<file path="src/rtl/noc_pkg.sv">
// Shared NoC router constants and enumerations.
package noc_pkg;

  localparam int NUM_PORTS = 5;
  localparam int FLIT_W    = 16;

  typedef enum logic [2:0] {NORTH, EAST, SOUTH, WEST, LOCAL} port_idx_t;

  typedef enum logic {IDLE, LOCKED} arb_state_t;

endpackage

</file>
<file path="src/rtl/noc_rr_picker.sv">
// Combinational rotating-priority encoder: the first set request at or after ptr_i wins.
module noc_rr_picker
  import noc_pkg::*;
#(
  parameter int N  = NUM_PORTS,
  parameter int PW = (N > 1) ? $clog2(N) : 1
) (
  input  logic [N-1:0]  req_i,
  input  logic [PW-1:0] ptr_i,
  output logic [PW-1:0] winner_o,
  output logic          vld_o
);

  always_comb begin
    int   idx;
    logic found;
    idx      = 0;
    found    = 1'b0;
    winner_o = '0;
    for (int k = 0; k < N; k++) begin
      idx = int'(ptr_i) + k;
      if (idx >= N) idx = idx - N;
      if (!found && req_i[idx]) begin
        winner_o = PW'(idx);
        found    = 1'b1;
      end
    end
    vld_o = found;
  end

endmodule

</file>
<file path="src/rtl/noc_output_arbiter.sv">
// Per-output-port wormhole round-robin arbiter; NOC_ARB_STATS_EN adds a
// saturating tail-flit packet counter on pkt_cnt_o.
module noc_output_arbiter
  import noc_pkg::*;
#(
  parameter int NUM_IN = NUM_PORTS,
  parameter int FLIT_W = noc_pkg::FLIT_W,
  parameter int CNT_W  = 16
) (
  input  logic                     clk,
  input  logic                     rst,
  input  logic [NUM_IN-1:0]        req_i,
  input  logic [NUM_IN-1:0]        last_i,
  input  logic [NUM_IN*FLIT_W-1:0] data_i,
  input  logic                     out_full_i,
  output logic [NUM_IN-1:0]        grant_o,
  output logic                     port_en_o,
  output logic [FLIT_W-1:0]        data_o,
  output logic                     busy_o
`ifdef NOC_ARB_STATS_EN
  ,output logic [CNT_W-1:0]        pkt_cnt_o
`endif
);

  localparam int PTR_W = (NUM_IN > 1) ? $clog2(NUM_IN) : 1;

  arb_state_t       state_q, state_d;
  logic [PTR_W-1:0] owner_q, owner_d;
  logic [PTR_W-1:0] rr_ptr_q, rr_ptr_d;
  logic [PTR_W-1:0] pick_idx;
  logic             pick_vld;

  function automatic logic [PTR_W-1:0] next_ptr(input logic [PTR_W-1:0] p);
    return (p == PTR_W'(NUM_IN - 1)) ? '0 : p + 1'b1;
  endfunction

  noc_rr_picker #(
    .N  (NUM_IN),
    .PW (PTR_W)
  ) u_picker (
    .req_i    (req_i),
    .ptr_i    (rr_ptr_q),
    .winner_o (pick_idx),
    .vld_o    (pick_vld)
  );

  always_ff @(posedge clk) begin
    if (rst) begin
      state_q  <= IDLE;
      owner_q  <= '0;
      rr_ptr_q <= '0;
    end else begin
      state_q  <= state_d;
      owner_q  <= owner_d;
      rr_ptr_q <= rr_ptr_d;
    end
  end

  // The owner holds the port across stalls and request gaps until its tail leaves.
  always_comb begin
    state_d   = state_q;
    owner_d   = owner_q;
    rr_ptr_d  = rr_ptr_q;
    grant_o   = '0;
    busy_o    = 1'b0;
    port_en_o = 1'b0;
    data_o    = '0;
    case (state_q)
      IDLE: begin
        if (pick_vld) begin
          owner_d = pick_idx;
          state_d = LOCKED;
        end
      end
      LOCKED: begin
        grant_o[owner_q] = 1'b1;
        busy_o           = 1'b1;
        if (req_i[owner_q] && !out_full_i) begin
          port_en_o = 1'b1;
          data_o    = data_i[int'(owner_q)*FLIT_W +: FLIT_W];
          if (last_i[owner_q]) begin
            state_d  = IDLE;
            rr_ptr_d = next_ptr(owner_q);
          end
        end
      end
      default: state_d = IDLE;
    endcase
  end

`ifdef NOC_ARB_STATS_EN
  logic [CNT_W-1:0] pkt_cnt_q;
  logic             tail_xfer;

  function automatic logic [CNT_W-1:0] sat_inc(input logic [CNT_W-1:0] v);
    return (&v) ? v : v + 1'b1;
  endfunction

  assign tail_xfer = port_en_o && last_i[owner_q];

  always_ff @(posedge clk) begin
    if (rst)            pkt_cnt_q <= '0;
    else if (tail_xfer) pkt_cnt_q <= sat_inc(pkt_cnt_q);
  end

  assign pkt_cnt_o = pkt_cnt_q;
`endif

  a_params:       assert property (@(posedge clk) disable iff (rst) (NUM_IN >= 2) && (CNT_W >= 1));
  a_grant_onehot: assert property (@(posedge clk) disable iff (rst) $onehot0(grant_o));
  a_en_not_full:  assert property (@(posedge clk) disable iff (rst) port_en_o |-> !out_full_i);
  a_en_busy:      assert property (@(posedge clk) disable iff (rst) port_en_o |-> busy_o);
  a_rr_legal:     assert property (@(posedge clk) disable iff (rst) int'(rr_ptr_q) < NUM_IN);

endmodule

</file>
<file path="config.mk">
export PLATFORM = asap7
export DESIGN_NAME = noc_output_arbiter
export DESIGN_NICKNAME = d
export VERILOG_FILES = /design/src/rtl/noc_pkg.sv /design/src/rtl/noc_rr_picker.sv /design/src/rtl/noc_output_arbiter.sv
export SDC_FILE = /design/constraint.sdc
export NUM_CORES = 1
export LEC_CHECK = 0
export ABC_AREA = 1
export BUFFER_PORTS_ARGS = -buffer_cell BUFx2_ASAP7_75t_R
export CAP_MARGIN = 20
export CORE_MARGIN = 2
export CORE_UTILIZATION = 51
export CORNER = WC
export DETAILED_ROUTE_END_ITERATION = 8
export GPL_TIMING_DRIVEN = 1
export PLACE_DENSITY_LB_ADDON = 0.25
export SLEW_MARGIN = 30
export SYNTH_ARGS = -nofsm -noshare
export SYNTH_HDL_FRONTEND = slang
export SYNTH_HIERARCHICAL = 1
export SYNTH_MINIMUM_KEEP_SIZE = 0
export SYNTH_SLANG_ARGS = --single-unit
</file>
<file path="constraint.sdc">
# times in ps, capacitances in fF
create_clock -name clk -period 740 [get_ports clk]
set_input_delay 148 -clock clk [delete_from_list [all_inputs] [get_ports clk]]
set_output_delay 148 -clock clk [all_outputs]
set_load 0.5 [all_outputs]
</file>
==> flow_summary.ini, run 1 <==
[run_status]
status = complete, no violations

[synth]
yosysMostFrequentCell = AOI22x1
syn_area_per_cell_um2 = 0.1100
ys_ff_latch = 7
synth-simple-area-share_pct = 39.27
netlist_instances = 314
synth_xor_area_share_pct = 0.9291
synth_compound_area_share_pct = 40.58
ys.flop_type = DFFHQNx1
synthesis.nets = 407
synth_largest_area_cell = AOI22x1
synth_common_cells = AOI22x1 (48), NAND2x1 (45), NOR2x1 (39), INVx1 (33)
synth_comb_area_leader = compound AO/OA/AOI/OAI gates
seq_area_frac_synth_pct = 5.912
yosys-top-cells-area = AOI22x1 (20%), NAND2x1 (11%), NOR2x1 (9.9%), AOI21x1 (7.4%), OAI21x1 (7.4%)
yosysUniqueCellTypes = 35
synth_warnings = 33
async_flop_share_pct = 0
synthesis.area_um2 = 34.53
synth_top_area_share_pct = 20.27
synth_fa_ha_area_share_pct = 0

[clock_network]
cts_buffers = 3
cts_sinks = 7
clkTransAtPathRegs_ps = 24
cts_tree = built
cts_root_buffer = BUFx2
ctsResizeCount = 0
hold_buffers = 0
clock_latency_ps = 55
clockBufferDepth = 2
cts_max_level = 1
post-cts-setup-buffers = 0

[global_routing]
grt_pass1_vias = 3018
grt.total_usage_pct = 7.841
grt_max_degree = 24
overflow = 0
grt_pass1_wl_mm = 1.540

[timing]
timing.final.max_slew_violations = 0
skew_ps = 3.155
finalHoldViolations = 0
max_slew_margin_pct = 38.28
rsz0062_at_grt = false
finalSetupViolations = 0
finalSetupTns_ps = 0
post-route-period-util_pct = 93.55
worst-slew-pin-transition_ps = 197.5
min_period_ps = 692.2
fmax_ghz = 1.445

[flow_run]
maxCapViolCount = 0

[final_layout]
fillCellCount = 394
drive_gt1_share_pct = 40.33
register_area_um2 = 2.056
multiInputGateArea_um2 = 27.89
layout.nets = 513
final_design_area_no_fill_um2 = 42.92
area_growth_pct = 24.33
n_antenna_cell = 0
layout.cells.non_filler = 477

[floorplan]
io_pins = 116
die_y_um = 12.23
start_util_pct = 54.08
die_x_um = 12.23
fp-row-count = 29
design.core.area_um2 = 63.85
die-area_um2 = 149.5

[hold_path]
hold_class = input pin to register
holdPathStages = 2

[detailed_routing]
vias = 3214
drtIter0Drc = 41
ant_nets = 0
drc = 0
wl_per_cell_um = 2.096
drt_wl_total_mm = 1.000
first_pass_iters = 3
viasPerCell = 6.738

[pwr]
combPwrFrac_pct = 74.7
pwr-share-seq_pct = 14.9
clkPwrFrac_pct = 10.4
p_total_uw = 73.62
ir_worst_vdd_mv = 0.4880
internal_power_uw = 36.53
power_density_nw_per_um2 = 1715
netSwitchingPower_uw = 36.60
p_leak_uw = 0.4907
p_sw_share_pct = 49.71

[worst_setup_path]
crit_path_end_kind = output pin
r2r_cells = 12
crit_chain = INVx2 > NOR2x2 > AOI22x1 > NAND2x1 > AOI22x1 > NOR2x1 > BUFx2
max_stage_delay_ps = 160
start_kind = register
worstPathArrival_ps = 544
path_max_fanout = 18
cp.required_ps = 592
r2r_slack_ps = 123
crit_top_cell = AOI22x1
worst-path-stages = 7
timing_worst_setup_path_type = register to output pin
critPathSlowestCell = DFFHQNx1
critPathTopFamily = flip-flops
critical_path_buf_inv_count = 2

[place]
hpwl_um = 875.8
placed_cells = 473
gp_congestion = 0.5469
numPortBuffers = 115
placed_cell_area_um2 = 42.63
-- metal layers --
metal	global-route usage (%)	wire, um	vias to the layer above
M7	0	0	-
M4	2.071	112	53
M5	3.816	92	0
M3	14.08	411	230
M2	18.27	383	1652
M6	0	0	0
M1	-	-	1279
-- power groups by stage --
stage / combinational (uW) / sequential, uW / clock, uW
global placement: 54.3 / 11.2 / 0
detailed placement: 55.0 / 11.3 / 0
global route: 57.8 / 11.0 / 8.23
CTS: 55.1 / 11.0 / 7.69
finish: 55.0 / 11.0 / 7.63
floorplan: 45.5 / 10.4 / 0
-- sequential cells by signal (all words and copies together), names as in the netlist --
register  count
state_q       1
owner_q       3
rr_ptr_q      3
-- cell type report --
cell class,instances,share of cell area [%]
Sequential cell,7,4.789
Multi-Input combinational cell,243,64.98
Inverter,44,4.959
Tap cell,58,3.940
Timing Repair Buffer,121,20.65
Clock buffer,4,0.6793
-- through the flow --
stage	hold slack [ps]	setup slack (ps)	util [%]
floorplan	93.79	174.2	-
global placement	135.1	122.3	66.77
detailed placement	134.2	114.0	66.77
CTS	116.7	49.15	67.23
global route	114.5	17.98	67.23
finish	116.7	47.76	67.23
-- worst paths after layout --
kind	endpoint	from
worst min register to register	rr_ptr_q[0]	rr_ptr_q[0]
worst max-delay path	data_o[10]	owner_q[0]
worst max register to register	owner_q[2]	rr_ptr_q[0]
worst min-delay path	rr_ptr_q[2]	rst
-- placed cells by master, fill, tap and decap left out, drive strengths merged --
cell	n
AND3	12
AOI22	48
XOR2	1
OAI22	1
BUF	125
OA21	4
XNOR2	1
AOI21	22
NAND2	48
AO31	1
NAND3	11
AND2	6
NOR2	47
OA211	4
OR3	2
OR2	1
OAI21	22
INV	44
AO21	7
NOR3	5
DFFHQN	7
-- cells by family after synthesis --
kind of cell	count (synthesis)
DFF	7
AOI/OAI and AO/OA	109
buffers and inverters	64
xor gates and xnor gates	2
and+or+nand+nor	132
No activity file was read; power rests on OpenSTA's default activity.
==> inputs of run 2 (changes only) <==
- ABC_AREA: 1 -> default
- CORE_UTILIZATION: 51 -> 50
==> run 2 against run 1 <==
Against the previous run:
- clock-buffer cell count is the same
- first-iteration DRC count increased to 3.2 times the previous value
- clock power down 2%
- maximum frequency is 1.2% higher
- final cell count grew 4.0%
- highest routed layer unchanged
- total power increased by 36%
- sequential cell count is the same
- area after synthesis down 2.9%
- wire length is 1.4% higher
- non-clock buffer count grew 5
- register-to-register slack lost 38 ps
==> flow_summary.ini, run 2 <==
[run_status]
status = complete, no violations

[detailed_routing]
first_pass_iters = 3
wl_per_cell_um = 2.044
vias = 3466
drtIter0Drc = 132
ant_nets = 0
drc = 0
routed-wl-m4_um = 127
route.m3.wl_um = 420
wl_m2_um = 343
drt_wl_total_mm = 1.014
viasPerCell = 6.988

[final_layout]
final_common_cell = BUFx2
final_design_area_no_fill_um2 = 41.83
layout.nets = 532
final_core_util_pct = 65.95
reg.largest.list = owner_q (3), rr_ptr_q (3), state_q (1)
area_growth_pct = 24.74
final_cell_mix = BUFx2 (125), AND2x2 (50), INVx1 (45), OA211x2 (32), AO21x1 (28)
n_antenna_cell = 0
drive_gt1_share_pct = 60.27
fillCellCount = 398

[timing]
post-route-period-util_pct = 92.39
skew_ps = 3.551
fmax_ghz = 1.463
timing.final.max_slew_violations = 0
hold_ws_ps = 86.02
rsz0062_at_grt = false
max_slew_margin_pct = 50.45
min_period_ps = 683.7
finalSetupViolations = 0
finalHoldViolations = 0
finalSetupTns_ps = 0
worst-slew-pin-transition_ps = 158.6

[synth]
synth_warnings = 33
synth_common_cells = AND2x2 (50), INVx1 (45), OA211x2 (32), AO21x1 (28), NAND2x1 (26)
netlist_instances = 340
synth_largest_area_cell = AND2x2
synthesis.nets = 433
seq_area_frac_synth_pct = 6.087
yosysUniqueCellTypes = 37
yosys-top-cells-area = AND2x2 (13%), OA211x2 (11%), AO32x1 (7.7%), AO21x1 (7.3%), NAND2x1 (6.8%)
ys.flop_type = DFFHQNx1
syn_area_per_cell_um2 = 0.09863
yosysMostFrequentCell = AND2x2
synth_top_area_share_pct = 13.04
async_flop_share_pct = 0
synthesis.area_um2 = 33.53
ys_ff_latch = 7

[worst_setup_path]
critPathTopFamily = buffers and inverters
worst-path-stages = 9
path_max_fanout = 24
cp.required_ps = 592
crit_chain = BUFx3 > BUFx6f > BUFx12f > AND2x2 > AO21x1 > OR2x2 > AO32x1 > AND2x2 > BUFx2
rr_endpoint = owner_q[0]
max_stage_delay_ps = 108
critical_path_buf_inv_count = 4
r2r_slack_ps = 86
start_kind = register
worstPathArrival_ps = 536
critPathSlowestCell = DFFHQNx2
crit_path_end_kind = output pin
crit_top_cell = AND2x2
r2r_cells = 12
worstReg2RegStart = rr_ptr_q[0]
timing_worst_setup_path_type = register to output pin

[clock_network]
cts_root_buffer = BUFx2
post-cts-setup-buffers = 0
cts_tree = built
ctsResizeCount = 0
cts_sinks = 7
clock_latency_ps = 56
clockBufferDepth = 2
cts_buffers = 3
clkTransAtPathRegs_ps = 24
hold_buffers = 0
cts_max_level = 1

[pwr]
p_total_uw = 100.5
p_leak_uw = 0.5439
ir_worst_vdd_mv = 0.5025
power_density_nw_per_um2 = 2402

[floorplan]
design.core.area_um2 = 63.42
fp-row-count = 29
die_y_um = 12.19
die_x_um = 12.19
die-area_um2 = 148.6
io_pins = 116
start_util_pct = 52.87

[global_routing]
grt_pass1_vias = 3081
use_m2_pct = 15.96
use_m4_pct = 2.974
busiest_layer = M2
overflow = 0
grt_max_degree = 59
grt_pass1_wl_mm = 1.529
use_m3_pct = 14.08
grt.total_usage_pct = 7.721

[hold_path]
holdPathStages = 1
holdPathEnd = rr_ptr_q[2]
min-delay-start = rr_ptr_q[2]
hold_class = register to register

[place]
placed_cell_area_um2 = 41.13
numPortBuffers = 115
hpwl_um = 832.7
gp_congestion = 0.5749

[flow_run]
maxCapViolCount = 0
run 2: cell types whose count changed after synthesis, sizes merged, moves of 5 or more:
cell   previous run  this run
AND2              6        55
AOI22            48         1
NOR2             47         8
OA211             4        32
AO32              0        22
NAND2            48        26
AO21              7        28
OAI21            22         2
OR2               1        21
AOI21            22         5
BUF              20        32
NAND3            11         1
OA21              4         9
OR3               2         7
run 2: worst max-delay path by stage:
stage / end / from
final: data_o[1] / owner_q[1]
after global routing: data_o[1] / owner_q[1]
after CTS: data_o[8] / owner_q[1]
after detailed placement: owner_q[2] / rr_ptr_q[0]
after global placement: owner_q[1] / req_i[2]
after floorplan: owner_q[0] / req_i[2]
run 2: where the power goes:
part	total (uW)	switching [uW]	internal [uW]
clock	7.49	3.26	4.22
sequential	13.3	2.55	10.7
combinational	79.7	34.3	44.9
run 2: area by class of cell:
class,instances,area [um2],area share [%]
multi-input cells,253,26.11,62.43
repair buffers,126,9.521,22.76
inverters,48,2.143,5.124
flip-flops and latches,7,2.070,4.949
well taps,58,1.691,4.043
clock buffers,4,0.2916,0.6971
run 2: routing by layer:
metal  vias to the layer above  share of wire (%)
M6                           0                  0
M5                           0                 12
M2                        1745                 34
M1                        1374                  -
M4                          84                 13
M3                         263                 41
M7                           -                  0
run 2: metrics by stage:
step / worst slack, ps / std cells
floorplan: 124.4 / 340
global placement: 101.1 / 490
detailed placement: 92.05 / 490
CTS: 63.44 / 494
global route: 42.37 / 496
finish: 56.31 / 496
run 2: cell families after synthesis:
| logic type | Yosys count | synth area share [%] |
|---|---|---|
| compound gates | 108 | 36.26 |
| simple gates | 140 | 39.22 |
| buf+inv | 80 | 16.04 |
| xor+xnor | 5 | 2.391 |
| flops | 7 | 6.087 |
==> inputs of run 3 (changes only) <==
- RECOVER_POWER: default -> 50
==> run 3 against run 2 <==
Against the previous run:
- global-route usage unchanged
- clock-buffer cell count unchanged
- critical path depth unchanged
- core utilization decreased by 0.11 points
- critical path type unchanged
- critical endpoint unchanged
==> flow_summary.ini, run 3 (synthesis results as in run 2) <==
[run_status]
status = complete, no violations

[pwr]
power_density_nw_per_um2 = 2401
ir_worst_vdd_mv = 0.4966
p_total_uw = 100.3
p_leak_uw = 0.5397

[final_layout]
layout.cells.non_filler = 496
layout.nets = 532
n_antenna_cell = 0
drive_gt1_share_pct = 60.05
final_common_cell = BUFx2
reg.largest.list = owner_q (3), rr_ptr_q (3), state_q (1)
final_cell_mix = BUFx2 (127), AND2x2 (50), INVx1 (45), OA211x2 (32), AO21x1 (28)
area_growth_pct = 24.52

[clock_network]
cts_sinks = 7
cts_tree = built
ctsResizeCount = 0
hold_buffers = 0
cts_buffers = 3
clock_latency_ps = 56
clockBufferDepth = 2
cts_root_buffer = BUFx2
post-cts-setup-buffers = 0
cts_max_level = 1
clkTransAtPathRegs_ps = 24

[floorplan]
start_util_pct = 52.87
die-area_um2 = 148.6
die_y_um = 12.19
die_x_um = 12.19
fp-row-count = 29
io_pins = 116
design.core.area_um2 = 63.42

[worst_setup_path]
critical_path_buf_inv_count = 4
worstReg2RegStart = rr_ptr_q[0]
crit_start = owner_q[1]
crit_path_end_kind = output pin
path_max_fanout = 24
start_kind = register
timing_worst_setup_path_type = register to output pin
critPathSlowestCell = DFFHQNx2
cp.required_ps = 592
critPathTopFamily = buffers and inverters
worstPathArrival_ps = 556
crit_chain = BUFx2 > BUFx6f > BUFx12f > AND2x2 > AO21x1 > OR2x2 > AO32x1 > AND2x2 > BUFx2
max_stage_delay_ps = 107

[timing]
finalSetupTns_ps = 0
timing.final.max_slew_violations = 0
finalHoldViolations = 0
rsz0062_at_grt = false
max_slew_margin_pct = 50.65
fmax_ghz = 1.420
worst-slew-pin-transition_ps = 157.9
skew_ps = 3.623
post-route-period-util_pct = 95.15
min_period_ps = 704.1
finalSetupViolations = 0
hold_ws_ps = 86.08

[global_routing]
overflow = 0
grt_max_degree = 59
grt_pass1_vias = 3081
grt.total_usage_pct = 7.721
grt_pass1_wl_mm = 1.529

[hold_path]
hold_class = register to register
min-delay-start = rr_ptr_q[2]

[place]
gp_congestion = 0.5749
numPortBuffers = 115
hpwl_um = 832.7
placed_cells = 490

[detailed_routing]
vias = 3458
wl_per_cell_um = 2.044
drtIter0Drc = 122
drc = 0
viasPerCell = 6.972
drt_wl_total_mm = 1.014
ant_nets = 0
first_pass_iters = 3

[flow_run]
maxCapViolCount = 0
==> run 3: cell types whose count changed in the layout (fill, tap and decap cells not counted) <==
cell	previous run	this run
BUFx3	2	1
AND3x2	1	0
AND3x1	10	11
BUFx2	125	127
BUFx5	1	0
==> run 3: layout make-up <==
type	count	area, um2
Inverter	48	2.143
Multi-Input combinational cell	253	26.10
Clock buffer	4	0.2916
Sequential cell	7	2.070
Timing Repair Buffer	126	9.462
Tap cell	58	1.691
Fill cell	397	21.67
==> run 3: per-layer routing <==
layer	track usage (%)	wire, um
M7	0	0
M6	0	0
M5	4.906	122
M4	2.974	124
M3	14.08	419
M2	15.96	348
==> run 3: through the flow <==
stage	setup slack (ps)	util [%]	cell area, um2
after global routing	21.39	65.84	41.76
after floorplan	124.4	-	33.53
after global placement	101.1	64.85	41.13
after CTS	63.44	65.31	41.42
after detailed placement	92.05	64.85	41.13
final	35.93	65.84	41.76
==> run 3: worst register-to-register path, delay by kind of cell, from the launching register on <==
| kind | cells | stage delay [ps] |
|---|---|---|
| buf+inv | 2 | 154 |
| flops | 1 | 86 |
| compound gates | 3 | 178 |
| simple gates | 7 | 247 |
==> run 3: worst paths after layout <==
path	end	slack (ps)	depth (start not counted)
setup / recovery	data_o[1]	36	9
setup reg to reg	owner_q[0]	56	12
hold reg to reg	rr_ptr_q[2]	86	1
hold / removal	rr_ptr_q[2]	86	1
==> run 3: power by group <==
group	switching, uW	internal (uW)	total [uW]	leakage [uW]
Sequential	2.55	10.7	13.3	0.0202
Combinational	34.2	44.7	79.5	0.516
Clock	3.29	4.22	7.52	0.00377
Total	40.1	59.7	100	0.540
